===== config.mk =====
export PLATFORM = asap7
export DESIGN_NAME = ice_stream_rx
export DESIGN_NICKNAME = d
export VERILOG_FILES = /design/src/rtl/ice_stream_rx.sv
export SDC_FILE = /design/constraint.sdc
export NUM_CORES = 1
export LEC_CHECK = 0
export BUFFER_PORTS_ARGS = -buffer_cell BUFx3_ASAP7_75t_R
export CAP_MARGIN = 10
export CORE_ASPECT_RATIO = 0.7
export CORE_MARGIN = 2
export CORE_UTILIZATION = 40
export CORNER = TC
export DETAILED_ROUTE_END_ITERATION = 6
export PLACE_DENSITY_LB_ADDON = 0.15
export SETUP_SLACK_MARGIN = 15.0
export SLEW_MARGIN = 5
export SYNTH_ARGS = -nofsm -noshare
export SYNTH_HDL_FRONTEND = slang
export SYNTH_SLANG_ARGS = --single-unit

===== constraint.sdc =====
# times in ps, capacitances in fF
create_clock -name clk -period 445 [get_ports clk]
set_input_delay 22.25 -clock clk [delete_from_list [all_inputs] [get_ports clk]]
set_output_delay 22.25 -clock clk [all_outputs]
set_load 5 [all_outputs]

===== src/rtl/ice_stream_rx.sv =====
// ICEStream pin receiver: registers the enable/data pins, deserializes MSB-first words
// and buffers them in a power-of-two FIFO drained through a valid/ready port.
module ice_stream_rx #(
  parameter int unsigned WORD_W = 8,
  parameter int unsigned DEPTH  = 8
) (
  input  logic                     clk,
  input  logic                     rst_n,
  input  logic                     pin_en,
  input  logic                     pin_d,
  output logic                     out_valid,
  input  logic                     out_ready,
  output logic [WORD_W-1:0]        out_data,
  output logic [$clog2(DEPTH):0]   level,
  output logic [15:0]              word_cnt,
  output logic                     err_ovf,
  output logic                     err_frame
);

  localparam int unsigned CntW  = $clog2(WORD_W);
  localparam int unsigned AddrW = $clog2(DEPTH);
  localparam int unsigned PtrW  = AddrW + 1;
  localparam logic [CntW-1:0] LastBit = CntW'(WORD_W - 1);

  typedef enum logic [0:0] {StIdle, StRecv} state_e;

  state_e stateQ, stateD;

  logic              enQ, dQ;
  logic [WORD_W-2:0] shiftQ, shiftD;
  logic [WORD_W-1:0] shiftNext;
  logic [CntW-1:0]   bitCntQ, bitCntD;
  logic              wordDone, frameErr;

  logic              pushQ;
  logic [WORD_W-1:0] pushDataQ;
  logic [PtrW-1:0]   wrPtrQ, rdPtrQ, fill;
  logic [15:0]       wordCntQ;
  logic              errOvfQ, errFrameQ;
  logic              empty, full, pop, accept;

  logic [WORD_W-1:0] mem [DEPTH];

  // Pin input stage
  always_ff @(posedge clk or negedge rst_n) begin
    if (!rst_n) begin
      enQ <= 1'b0;
      dQ  <= 1'b0;
    end else begin
      enQ <= pin_en;
      dQ  <= pin_d;
    end
  end

  // FSM state register
  always_ff @(posedge clk or negedge rst_n) begin
    if (!rst_n) begin
      stateQ <= StIdle;
    end else begin
      stateQ <= stateD;
    end
  end

  // FSM next state
  always_comb begin
    stateD = stateQ;
    unique case (stateQ)
      StIdle:  if (enQ) stateD = StRecv;
      StRecv:  if (!enQ) stateD = StIdle;
      default: stateD = StIdle;
    endcase
  end

  // FSM outputs: shift/bit-count updates, word completion and framing error
  assign shiftNext = {shiftQ, dQ};

  always_comb begin
    shiftD   = shiftQ;
    bitCntD  = bitCntQ;
    wordDone = 1'b0;
    frameErr = 1'b0;
    unique case (stateQ)
      StIdle: begin
        if (enQ) begin
          shiftD  = shiftNext[WORD_W-2:0];
          bitCntD = CntW'(1);
        end
      end
      StRecv: begin
        if (enQ) begin
          shiftD = shiftNext[WORD_W-2:0];
          if (bitCntQ == LastBit) begin
            wordDone = 1'b1;
            bitCntD  = '0;
          end else begin
            bitCntD = bitCntQ + CntW'(1);
          end
        end else begin
          frameErr = (bitCntQ != '0);
          bitCntD  = '0;
        end
      end
      default: ;
    endcase
  end

  // Completed words spend one cycle in a holding register before the FIFO write
  always_ff @(posedge clk or negedge rst_n) begin
    if (!rst_n) begin
      shiftQ    <= '0;
      bitCntQ   <= '0;
      pushQ     <= 1'b0;
      pushDataQ <= '0;
      errFrameQ <= 1'b0;
    end else begin
      shiftQ  <= shiftD;
      bitCntQ <= bitCntD;
      pushQ   <= wordDone;
      if (wordDone) pushDataQ <= shiftNext;
      if (frameErr) errFrameQ <= 1'b1;
    end
  end

  assign fill   = wrPtrQ - rdPtrQ;
  assign empty  = (fill == '0);
  assign full   = (fill == PtrW'(DEPTH));
  assign pop    = !empty && out_ready;
  // A pop on the same edge frees the slot, so a full FIFO still accepts the word
  assign accept = pushQ && (!full || pop);

  always_ff @(posedge clk or negedge rst_n) begin
    if (!rst_n) begin
      wrPtrQ   <= '0;
      rdPtrQ   <= '0;
      wordCntQ <= '0;
      errOvfQ  <= 1'b0;
    end else begin
      if (pop) rdPtrQ <= rdPtrQ + PtrW'(1);
      if (accept) begin
        wrPtrQ   <= wrPtrQ + PtrW'(1);
        wordCntQ <= wordCntQ + 16'd1;
      end else if (pushQ) begin
        errOvfQ <= 1'b1;
      end
    end
  end

  always_ff @(posedge clk) begin
    if (accept) mem[wrPtrQ[AddrW-1:0]] <= pushDataQ;
  end

  assign out_valid = !empty;
  assign out_data  = empty ? '0 : mem[rdPtrQ[AddrW-1:0]];
  assign level     = fill;
  assign word_cnt  = wordCntQ;
  assign err_ovf   = errOvfQ;
  assign err_frame = errFrameQ;

endmodule

# == After elaboration in Yosys (flattened, before gate mapping) ==
# Memory sizes are Yosys's and may differ from the RTL's.
# Cells that the tools add are included.
# word_totals
ff_bits,48
latchBits,0
ramBits,64
mem_bits_ro,0
output_inout_bits,31
word_cells,45
n_memories,1
# classes
add_sub_neg,5
n_mul,0
n_div,0
order_cmp,0
n_eq_ne,3
shift,0
mux,14
bitwise_logic,2
reduce_logical,8
# memory_table
memory,depth,width,rd,rd_clocked_by_memory_dff,wr,line,source
mem,8,8,1,0,1,42,logic [WORD_W-1:0] mem [DEPTH];
# ops
operator,count
16-bit by 1-bit adder with 16-bit output (second input constant),1
3-bit two-way mux,3
4-bit by 1-bit adder with 4-bit output (second input constant),2
1-bit two-way mux,8
8-bit two-way mux,1
7-bit two-way mux,1
3-bit one-hot mux with 2 select lines,1
4-bit == test (second input constant),1
4-bit zero test,1
4-bit subtractor,1
3-bit by 1-bit adder with 3-bit output (second input constant),1
3-bit == test (second input constant),1
3-bit nonzero test,1
1-bit logical AND,2
1-bit zero test,2
2-bit != test (second input constant),1
1-bit inverter,2
2-bit AND reduction,1
1-bit logical OR,1

# == Longest topological paths before layout ==
# Gate-level depths: netlist of the first run.
# logic_depth
word_depth,8
ltp_mapped,14

# == Least setup slack after synthesis of the first run ==
# No wires, ideal clock.
# synth_path
path_kind,register to register
from,register rdPtrQ[0]
to,"register wordCntQ[9], in the netlist word_cnt[9]"
t_arrival_ps,428.8
setup_slack_ps,-11.7
stages_incl_launch_ff,14
period_less_slack_ps,456.7
cell_sequence,DFFASRHQNx1 -> BUFx2 -> INVx1 -> BUFx2 -> BUFx2 -> NAND2x1 -> FAx1 -> XNOR2x1 -> XNOR2x2 -> AND4x1 -> AND3x2 -> BUFx3 -> OR3x1 -> XNOR2x1
# synth_between
elab_chain_cells,6
elab_cells_between_ends,8
cone_classes,add/sub (1); eq/ne (1); reduce/logical (6)
# synth_lines
element,line,source
from (decl),37,"logic [PtrW-1:0] wrPtrQ, rdPtrQ, fill;"
from (signal assigned),138,if (pop) rdPtrQ <= rdPtrQ + PtrW'(1);
4-bit subtractor (*),124,assign fill = wrPtrQ - rdPtrQ;
4-bit zero test,125,assign empty = (fill == '0);
1-bit zero test,127,assign pop = !empty && out_ready;
1-bit logical AND,127,
1-bit logical OR (*),129,assign accept = pushQ && (!full || pop);
1-bit logical AND (*),129,
to (signal assigned),141,wordCntQ <= wordCntQ + 16'd1;
to (decl),38,logic [15:0] wordCntQ;
# Mark *: on every way between the ends. The rest lies on a longest branch, timed or not.
# A chain may end at the register's enable or synchronous reset.

# == Final worst setup path of the first run ==
# layout_path
from,register wrPtrQ[0]
to,memory mem[2][6]
# layout_between
elab_chain_cells,8
elab_cells_between_ends,10
cone_classes,add/sub (1); eq/ne (1); mux (2); reduce/logical (6)
# layout_lines
element,line,source
from (decl),37,
from (signal assigned),140,wrPtrQ <= wrPtrQ + PtrW'(1);
4-bit subtractor,124,
4-bit zero test,125,
1-bit zero test,127,
1-bit logical AND,127,
1-bit logical OR,129,
1-bit logical AND,129,
1-bit two-way mux,149,if (accept) mem[wrPtrQ[AddrW-1:0]] <= pushDataQ;
1-bit two-way mux (implied by the code),149,
to (decl),42,
# Parallel ways exist; a longest one is shown, timed or not.

==> impl_results.md, run 1 <==
* Power per unit of standard cell area at slightly above 10,000 nW/µm²
* Leakage at 80.4 nW
* Slowest cell on crit path: DFFASRHQNx1_ASAP7_75t_R
* Worst slew slack as a fraction of its limit at 32.8%
* Wire length of the first global-routing pass at 2.61 mm
* Asr flop ratio synth at 42.9%
* Count of unresolved DRC violations after routing at 0
* Number of standard-cell rows in the floorplan at 43
* Fraction of final layout cells sized beyond drive strength 1 at around a third
* Arr. time, crit path at roughly 470 ps
* Largest delay share family, worst path: simple AND/OR/NAND/NOR gates
* Number of different library cells in the post-synthesis netlist at 36
* Final-report max-slew violation count at 0
* Launching element type of the critical path: register
* Maximum number of pins on one net before global-route repair at 65
* Buffering stage count on the worst path with inverters included at 2
* Synthesis warning total at 1
* Yosys top cell area share at 23.1%
* Cells after Synth at 584
* Via count of the first global-routing pass at just under 5,000
* Final WS setup at approximately 26 ps
* Die height at between 15 and 20 µm
* Number of failing setup endpoints in the final timing report at 0
* Die Outline Area at 334 µm²
* Maximum frequency from static timing analysis at 2.39 GHz
* Most common cell after layout, fill and taps aside: INVx1_ASAP7_75t_R
* Worst slack on hold paths at 9.67 ps
* Fraction of the yosys area taken by sequential cells at 45.6%
* Number of vias per cell at 7.23
* Average cell area after synthesis at 0.139 µm²
* Worst Clk Skew at 5.29 ps
* Number of antenna-violating nets in the routed design at 0
* Critical Path Sink Type: register
* Layout Area Growth over Synthesis at 11.8%
* Hold Violations, Final at 0
* Setup Total Neg Slack at 0 ps
* Clock sink count at 112
* Crit Path Category: reg2reg
* Maximum cell stage delay along the critical path at 68 ps
* Cell area after synthesis at 80.9 µm²
* Fin crit period at 419 ps
* Half-perimeter wire length after placement at between 1 and 1.5 mm
* Drt first pass iters at 5
* Quantity of I/O buffers inserted on ports at 35
* Hold Crit Class: in2reg
* I/O pin count at 36
* Antenna Cells at 0
* Detailed Route Iter0 Violations at 142
* Max-capacitance violation count at 0
* Largest cells by area after synthesis: DFFHQNx1_ASAP7_75t_R 23%, DFFASRHQNx1_ASAP7_75t_R 22%, OA21x2_ASAP7_75t_R 6.8%
* Synth area leader: DFFHQNx1_ASAP7_75t_R
* Clk buf depth at 2
* Most used cells in the layout excluding fill and tap cells: 78 x INVx1_ASAP7_75t_R, 64 x DFFHQNx1_ASAP7_75t_R, 56 x NAND2x1_ASAP7_75t_R, 54 x OA21x2_ASAP7_75t_R, 50 x BUFx3_ASAP7_75t_R
* Remaining Overflow, GRT at 0
* Share of the clock period used by the worst path at 94.1%
* Starting density of the core at 41.2%
* Data required time of the critical path at 499 ps
* Core Region at 196 µm²
* Total number of nets in the final design at 677
* Clock insertion delay at the later pin of the skew report at 69 ps
* Cells traversed along the worst timing path: BUFx3 > NAND2x1 > FAx1 > XNOR2x1 > XNOR2x2 > AND4x2 > NAND3x1 > BUFx3 > NAND2x1 > AOI21x1
* Total via count after detailed routing at 5,513
* Number of storage elements in the synthesis netlist at between 100 and 150
* Library cell used as clock root buffer: BUFx4_ASAP7_75t_R
* Clock-pin slew reported for the worst setup and hold paths after clock tree synthesis at roughly 32 ps
* Routability congestion estimate at approximately 0.57
* Critical path peak fanout at 14
* Worst setup slack after placement at roughly 38 ps
* Worst slew pin tran at 215 ps
* Total detailed-routing wirelength at approximately 1.7 mm
* Outcome: completed
* RSZ-0062 raised after global routing: true
* Clock buffers created by TritonCTS at 9
* Most instantiated flip-flop cell in the synthesis netlist: DFFHQNx1_ASAP7_75t_R
* Clock tree from TritonCTS: built
* Largest vdd supply drop at just over 4 mV
* Die extent in x at ~21 µm
* Overall fraction of global-route tracks in use at under 10%
* Routed length per instance at 2.19 µm
* Deepest level of the CTS H-tree at 3
[final timing paths]
| path | from | endpoint | slack (ps) | cells past startpoint |
|---|---|---|---|---|
| hold / removal | out_ready | rdPtrQ[2] | 10 | 4 |
| hold reg to reg | mem[3][0] | mem[3][0] | 52 | 1 |
| setup / recovery | wrPtrQ[0] | mem[2][6] | 26 | 10 |
| min in group asynchronous | rst_n | bitCntQ[2] | 19 | 3 |
| setup reg to reg | wrPtrQ[0] | mem[2][6] | 26 | 10 |
| max in group asynchronous | rst_n | rdPtrQ[3] | 378 | 3 |
[report_power, final]
part           internal [mW]  switching (mW)
clock network         0.0693           0.106
registers              0.285          0.0113
logic                  0.204           0.241
[stage by stage]
| step | power (mW) | instance area, µm² | std cells | util (%) |
|---|---|---|---|---|
| after floorplan | 0.656 | 83.2 | 631 | - |
| after global placement | 0.745 | 86.9 | 730 | 44.3 |
| after detailed placement | 0.746 | 86.9 | 730 | 44.3 |
| after CTS | 0.919 | 90.3 | 761 | 46.0 |
| after global routing | 0.949 | 90.4 | 762 | 46.1 |
| final | 0.917 | 90.4 | 762 | 46.1 |
[cell families after synthesis]
kind of cell | share of synthesized area, %
fa+ha+maj | 0.252
xor+xnor | 5.80
compound gates | 21.5
buf+inv | 8.24
flops | 45.6
other cells | 0.0541
simple gates | 18.5
[layout make-up]
cell class / instances / area (µm²)
sequential: 112 / 36.9
inverter: 80 / 3.57
fill: 1007 / 106
tap: 86 / 2.51
clock buffer: 11 / 1.47
timing repair buffer: 65 / 5.69
clock inverter: 5 / 0.656
multi-input combinational: 355 / 37.6
tie: 48 / 2.10
[state kept, by name (all words and copies together), names as in the netlist]
register and cells:
dQ 1, pushDataQ 8, shiftQ 7, err_ovf 1, stateQ 1, mem 64
err_frame 1, wrPtrQ 4, bitCntQ 3, word_cnt 16, enQ 1, rdPtrQ 4
pushQ 1
[worst register-to-register path, stage by stage, from the launching register on]
cell,delay [ps]
DFFASRHQNx1_ASAP7_75t_R,68
BUFx3_ASAP7_75t_R,23
NAND2x1_ASAP7_75t_R,11
FAx1_ASAP7_75t_R,30
XNOR2x1_ASAP7_75t_R,28
XNOR2x2_ASAP7_75t_R,43
AND4x2_ASAP7_75t_R,29
NAND3x1_ASAP7_75t_R,66
BUFx3_ASAP7_75t_R,48
NAND2x1_ASAP7_75t_R,35
AOI21x1_ASAP7_75t_R,23
[layer usage]
metal	global-route usage [%]	wire length, µm	vias to the layer above
M1	-	-	2074
M2	15.1	733	3158
M3	11.7	783	237
M4	1.87	114	44
M5	1.38	39	0
M6	0	0	0
M7	0	0	-
[synth_stat cells (2+ instances only)]
cell type                count
BUFx6f_ASAP7_75t_R           3
DFFASRHQNx1_ASAP7_75t_R     48
INVx1_ASAP7_75t_R           78
AO21x1_ASAP7_75t_R          36
BUFx3_ASAP7_75t_R            3
AOI21x1_ASAP7_75t_R         26
OR4x1_ASAP7_75t_R           10
OA211x2_ASAP7_75t_R         33
OR3x1_ASAP7_75t_R           29
AO31x2_ASAP7_75t_R           4
OR2x2_ASAP7_75t_R            7
DFFHQNx1_ASAP7_75t_R        64
XOR2x2_ASAP7_75t_R           2
NAND3x1_ASAP7_75t_R          2
NAND2x1_ASAP7_75t_R         56
OA21x2_ASAP7_75t_R          54
NOR2x1_ASAP7_75t_R          14
BUFx2_ASAP7_75t_R           28
AND2x2_ASAP7_75t_R           7
AND3x1_ASAP7_75t_R          25
XNOR2x1_ASAP7_75t_R          3
OR5x1_ASAP7_75t_R            4
AND4x1_ASAP7_75t_R          10
BUFx4f_ASAP7_75t_R           3
XNOR2x2_ASAP7_75t_R         24
[what timing repair did]
action | in CTS | in global routing
setup buffers | 3 | 0
setup endpoints to repair | 8 | 9
endpoints found under the hold margin | 54 | 0
hold buffers | 12 | 0
cloned | 0 | 1
resized for setup | 4 | 4
Power figures use the tool's default switching activity.
==> inputs of run 2 (changes only) <==
Settings changed: CORE_UTILIZATION 40 to 55.
==> run 2 against run 1 <==
Effect of this change:
- register-to-register slack better by 12 ps
- global-route usage is 0.93 points higher
- cell area is 1.3% lower
- clock power increased by 2%
- sequential power hardly changed
- combinational power fell by 4%
- clock-buffer cell count up 3
- total power fell by 0.91%
- via count shrank 1.3%
- critical endpoint is now out_data[0]
- highest routed layer unchanged
==> impl_results.md, run 2 (synthesis gave the netlist of run 1 again) <==
* Outcome: completed
* Clock sink count at 112
* Critical path peak fanout at 66
* Critical Path Sink Type: output pin
* Layout Area Growth over Synthesis at 10.3%
* Fill cells at ~760
* Worst Clk Skew at slightly below 5 ps
* Final design instance area without fill at 89.3 µm²
* Amount of wire on M4 after detailed routing at 138 µm
* Routability congestion estimate at between 0.5 and 0.6
* Uppermost metal layer occupied by signal nets: M5
* Share of the clock period used by the worst path at 92.7%
* Library cell used as clock root buffer: BUFx4_ASAP7_75t_R
* Setup slack of the most critical reg-to-reg path at ~38 ps
* WL M3 at 712 µm
* Max-capacitance violation count at 0
* Clock insertion delay at the later pin of the skew report at 67 ps
* Final-report max-slew violation count at 0
* Clock tree from TritonCTS: built
* Clock buffers created by TritonCTS at 9
* Total number of nets in the final design at 670
* Number of standard-cell rows in the floorplan at 36
* Worst slew slack as a fraction of its limit at 31.7%
* Remaining Overflow, GRT at 0
* Hold Crit Class: in2reg
* Routed length per instance at about 2.1 µm
* Half-perimeter wire length after placement at 1.13 mm
* Most common cell after layout, fill and taps aside: INVx1_ASAP7_75t_R
* Area after DPL at 86.1 µm²
* Total routed wire length on the M2 layer at 657 µm
* Die extent in x at 18.5 µm
* Most used cells in the layout excluding fill and tap cells: 77 x INVx1_ASAP7_75t_R, 64 x DFFHQNx1_ASAP7_75t_R, 56 x NAND2x1_ASAP7_75t_R, 54 x OA21x2_ASAP7_75t_R
* RSZ-0062 raised after global routing: false
* Drt first pass iters at 4
* Clk buf depth at 2
* Total via count after detailed routing at 5,440
* I/O pin count at 36
* Arr. time, crit path at 390 ps
* Worst slew pin tran at 218 ps
* Die height at 14.1 µm
* Crit Path Category: reg2out
* Leakage at 79.4 nW
* Data required time of the critical path at 423 ps
* Hold Violations, Final at 0
* Count of unresolved DRC violations after routing at 0
* Detailed Route Iter0 Violations at 142
* Die Outline Area at 262 µm²
* Number of vias per cell at 7.34
* Maximum frequency from static timing analysis at 2.43 GHz
* Number of failing setup endpoints in the final timing report at 0
* Fin crit period at 412 ps
* Power per unit of standard cell area at 10,200 nW/µm²
* Quantity of I/O buffers inserted on ports at 35
* Largest register FFs at 64
* Overall fraction of global-route tracks in use at about 7%
* Wire length of the first global-routing pass at 2.44 mm
* Core Region at about 140 µm²
* Clock-pin slew reported for the worst setup and hold paths after clock tree synthesis at 31 ps
* Number of antenna-violating nets in the routed design at 0
* Fraction of final layout cells sized beyond drive strength 1 at 32.1%
* Area taken by multi-input logic gates at between 30 and 40 µm²
* Launching element type of the critical path: register
* Deepest level of the CTS H-tree at 3
* Area of all sequential standard cells at 36.9 µm²
* Largest vdd supply drop at 4.24 mV
* Maximum number of pins on one net before global-route repair at 67
* Antenna Cells at 0
* Starting density of the core at ~58%
* Setup Total Neg Slack at 0 ps
* Total detailed-routing wirelength at approximately 1.5 mm
* Via count of the first global-routing pass at between 4,000 and 5,000
run 2: changes by cell type in the layout (fill, tap and decap cells not counted), sizes merged:
cell	previous run	this run
AO21	37	36
BUF	76	73
CKINVDC	1	0
INV	84	82
run 2: metal layers:
layer  track usage [%]  up-vias
M1                   -     2060
M4                1.62       43
M2                18.1     3002
M5                1.40        0
M7                   0        -
M6                   0        0
M3                13.4      335
run 2: final timing paths:
check,start,end,cells past startpoint
max in group asynchronous,rst_n,rdPtrQ[2],3
max,rdPtrQ[1],out_data[0],6
min reg2reg,mem[3][7],mem[3][7],1
max reg2reg,rdPtrQ[1],mem[3][5],7
min,out_ready,rdPtrQ[0],5
min in group asynchronous,rst_n,enQ,3
run 2: final cells by class:
cell class              count  area share [%]
multi-input cells         354            42.0
flip-flops and latches    112            41.3
repair buffers             59            5.72
inverters                  80            4.02
well taps                  72            2.35
tie cells                  48            2.35
clock buffers              14            2.06
clock inverters             2           0.245
run 2: repair_timing:
item	in CTS	in global routing
endpoints found under the hold margin	53	0
hold buffers	12	0
setup buffers	0	2
resized for setup	3	3
pin swaps	0	1
endpoints found under the setup margin	8	8
run 2: stage by stage:
step	power [mW]	hold WS, ps	setup slack [ps]	util [%]	instances
2_1_floorplan	0.656	1.09	19.1	-	631
3_3_place_gp	0.733	26.3	56.1	61.4	711
3_5_place_dp	0.736	26.4	48.4	61.4	711
4_1_cts	0.907	11.8	15.5	63.5	739
5_1_grt	0.937	9.62	21.0	63.7	741
6_report	0.909	13.4	32.7	63.7	741
run 2: critical path, stage by stage, from the launching register on:
cell	delay (ps)
DFFASRHQNx1_ASAP7_75t_R	90
BUFx6f_ASAP7_75t_R	50
NOR2x1_ASAP7_75t_R	34
AO21x1_ASAP7_75t_R	30
AO21x1_ASAP7_75t_R	24
OA211x2_ASAP7_75t_R	33
BUFx3_ASAP7_75t_R	25
run 2: power breakdown:
part           switching (mW)  leakage (nW)  internal (mW)
Clock                  0.0983          2.67         0.0808
Sequential             0.0150          22.4          0.285
Combinational           0.231          54.3          0.198
==> inputs of run 3 (changes only) <==
Settings changed: ABC_AREA set to 1, GPL_TIMING_DRIVEN set to 0.
==> run 3 against run 2 <==
Effect of this change:
- register-to-register slack better by 23 ps
- synthesized cell count increased by 23%
- maximum frequency decreased by 0.56%
- critical endpoint is now out_data[4]
- largest cell class unchanged
- hold slack got worse by 9.3 ps
- core utilization down 1.4 points
- setup slack worse by 2.3 ps
==> impl_results.md, run 3 <==
* RSZ-0062 raised after global routing: false
* Clock-pin slew reported for the worst setup and hold paths after clock tree synthesis at 32 ps
* Deepest level of the CTS H-tree at 3
* Portion of total power attributed to sequential cells at between 30 and 40%
* I/O pin count at 36
* Cell with the most instances after synthesis: INVx1_ASAP7_75t_R
* Share of the clock period used by the worst path at 93.2%
* Die height at ~15 µm
* Total net switching power at between 0.3 and 0.4 mW
* Quantity of I/O buffers inserted on ports at 34
* Max-capacitance violation count at 0
* Starting density of the core at 56.7%
* Worst slew pin tran at roughly 230 ps
* Total via count after detailed routing at about 6,400
* Design Power at 0.783 mW
* Routed length per instance at 2.13 µm
* Data required time of the critical path at ~420 ps
* Launching element type of the critical path: register
* Detailed Route Iter0 Violations at about 180
* Fraction of the yosys area taken by sequential cells at 36.2%
* Setup Total Neg Slack at 0 ps
* Number of antenna-violating nets in the routed design at 0
* Clock sink count at between 100 and 150
* Switching Fraction at 38.8%
* Largest register FFs at 64
* Comb pwr share at 44.5%
* Largest vdd supply drop at 4.84 mV
* Clk buf depth at 2
* Number of vias per cell at 7.06
* Instance count along the most critical hold path at 4
* Outcome: completed
* Total number of nets in the final design at 826
* Clock buffers created by TritonCTS at 9
* Count of unresolved DRC violations after routing at 0
* Number of different library cells in the post-synthesis netlist at 34
* Cells traversed along the worst timing path: BUFx2 > NOR2x1 > BUFx2 > AO22x1 > OA21x2 > OA21x2 > BUFx3
* Routability congestion estimate at 0.581
* Number of failing setup endpoints in the final timing report at 0
* Fin crit period at 415 ps
* Remaining Overflow, GRT at 0
* Final-report max-slew violation count at 0
* Maximum frequency from static timing analysis at 2.41 GHz
* Drt first pass iters at 4
* Cell area after synthesis at 102 µm²
* Average cell area after synthesis at ~0.14 µm²
* Core Region at between 150 and 200 µm²
* Arr. time, crit path at 392 ps
* Worst-case reg-to-reg path depth at 10
* Hold Violations, Final at 0
* Cells after Synth at 717
* Number of standard-cell rows in the floorplan at 41
* Die Outline Area at 311 µm²
* Fraction of final layout cells sized beyond drive strength 1 at 33.5%
* Most used cells in the layout excluding fill and tap cells: 118 x INVx1_ASAP7_75t_R, 84 x OAI21x1_ASAP7_75t_R, 74 x NAND2x2_ASAP7_75t_R, 66 x NAND3x1_ASAP7_75t_R, 64 x DFFHQNx1_ASAP7_75t_R
* Largest cells by area after synthesis: DFFHQNx1_ASAP7_75t_R 18%, DFFASRHQNx1_ASAP7_75t_R 18%, NAND2x2_ASAP7_75t_R 10%
* Overall fraction of global-route tracks in use at under 10%
* Clock tree from TritonCTS: built
* Library cell used as clock root buffer: BUFx4_ASAP7_75t_R
* Via count of the first global-routing pass at 5,875
* Most common cell after layout, fill and taps aside: INVx1_ASAP7_75t_R
* Top post-synthesis cells by count: 119 x INVx1_ASAP7_75t_R, 84 x OAI21x1_ASAP7_75t_R, 73 x NAND2x2_ASAP7_75t_R, 66 x NAND3x1_ASAP7_75t_R, 64 x DFFHQNx1_ASAP7_75t_R
* Half-perimeter wire length after placement at 1.45 mm
* Maximum cell stage delay along the critical path at 92 ps
* Antenna Cells at 0
* Layout Area Growth over Synthesis at 9.87%
* Total detailed-routing wirelength at 1.93 mm
* Clock power frac at around 20%
* Synthesis warning total at 1
* Slowest cell on crit path: DFFASRHQNx1_ASAP7_75t_R
* Most instantiated flip-flop cell in the synthesis netlist: DFFHQNx1_ASAP7_75t_R
* Number of storage elements in the synthesis netlist at approximately 110
* Count of buffers added by post-CTS timing repair for setup at 0
* Wire length of the first global-routing pass at 3.06 mm
* Worst slew slack as a fraction of its limit at 27.5%
* Synth area leader: DFFHQNx1_ASAP7_75t_R
* Critical Path Sink Type: output pin
* Leakage at 99.9 nW
* Hold Crit Class: in2reg
* Yosys top cell area share at 18.3%
* Critical path peak fanout at 10
* Power per unit of standard cell area at 7010 nW/µm²
* Die extent in x at around 20 µm
* Crit Path Category: reg2out
* Worst Clk Skew at 5.61 ps
* Asr flop ratio synth at 42.9%
* Maximum number of pins on one net before global-route repair at 49
* Clock insertion delay at the later pin of the skew report at 70 ps
* Internal Dissipation at about 0.48 mW
==> run 3: changes by cell type in the layout (fill, tap and decap cells not counted), sizes merged, moves of 18 or more <==
cell	change
OAI21	+83
NAND3	+67
INV	+45
NAND2	+42
OA211	-33
NOR2	+28
OR3	-28
BUF	+26
XNOR2	-26
XOR2	+23
AOI21	-21
AO21	-18
==> run 3: cells by family (layout without fill, tap and decap cells) <==
family                     count (synthesis)  after routing  share of synthesized area (%)
and+or+nand+nor                          230            230                           29.6
other                                      1             48                         0.0430
DFF                                      112            112                           36.2
AOI/OAI and AO/OA                        182            182                           19.8
buffers and inverters                    165            226                           10.1
xor gates and xnor gates                  26             26                           4.11
adders and majority gates                  1              1                          0.201
==> run 3: path summary, 6_finish.rpt <==
kind	to	slack, ps	start
setup / recovery	out_data[4]	30	rdPtrQ[1]
hold / removal	rdPtrQ[3]	4	out_ready
setup reg to reg	mem[4][3]	61	rdPtrQ[0]
hold reg to reg	word_cnt[7]	55	word_cnt[7]
max in group asynchronous	rdPtrQ[2]	371	rst_n
min in group asynchronous	word_cnt[15]	23	rst_n
==> run 3: layout make-up <==
class,instances,area (µm²)
plain buffers,42,4.86
clock buffers,12,1.34
clock inverters,4,0.335
fillers,949,67.6
inverters,123,5.47
multi-input cells,439,54.6
flip-flops and latches,112,36.9
well taps,82,2.39
tie cells,48,2.10
repair buffers,45,3.78
==> run 3: metal layers <==
metal / up-vias / part of all wire [%] / GRT usage [%] / wire, µm
M1: 2426 / - / - / -
M2: 3618 / 44 / 19.8 / 852
M3: 317 / 45 / 14.4 / 869
M4: 35 / 9.3 / 2.12 / 179
M5: 2 / 1.3 / 1.33 / 26
M6: 2 / 0 / 0 / 0
M7: - / 0 / 0 / 0
==> run 3: power by group through the flow <==
stage	Combinational (mW)	Sequential (mW)	Clock, mW
after floorplan	0.269	0.287	0
after global placement	0.340	0.288	0
after detailed placement	0.341	0.288	0
after CTS	0.348	0.278	0.159
after global routing	0.362	0.278	0.167
final	0.348	0.278	0.157
==> run 3: metrics by stage <==
stage / cells / cell area [µm²] / hold WS [ps] / util (%) / setup WS (ps)
finish: 907 / 112 / 4.14 / 62.3 / 30.3
detailed placement: 880 / 109 / 26.4 / 60.9 / 64.6
global placement: 880 / 109 / 26.3 / 60.9 / 70.7
global route: 907 / 112 / 3.62 / 62.3 / 16.7
floorplan: 764 / 104 / 1.09 / - / 91.8
CTS: 907 / 112 / 3.16 / 62.3 / 23.1
==> run 3: what timing repair did <==
item	in CTS	in global routing
endpoints found under the hold margin	54	0
endpoints found under the setup margin	8	8
gates resized for setup	3	1
hold buffers	11	0
==> run 3: worst max-delay path, delay by kind of cell, from the launching register on <==
family	cells	cell delay, ps
and+or+nand+nor	1	34
buffers and inverters	3	111
DFF	1	92
AOI/OAI and AO/OA	3	82
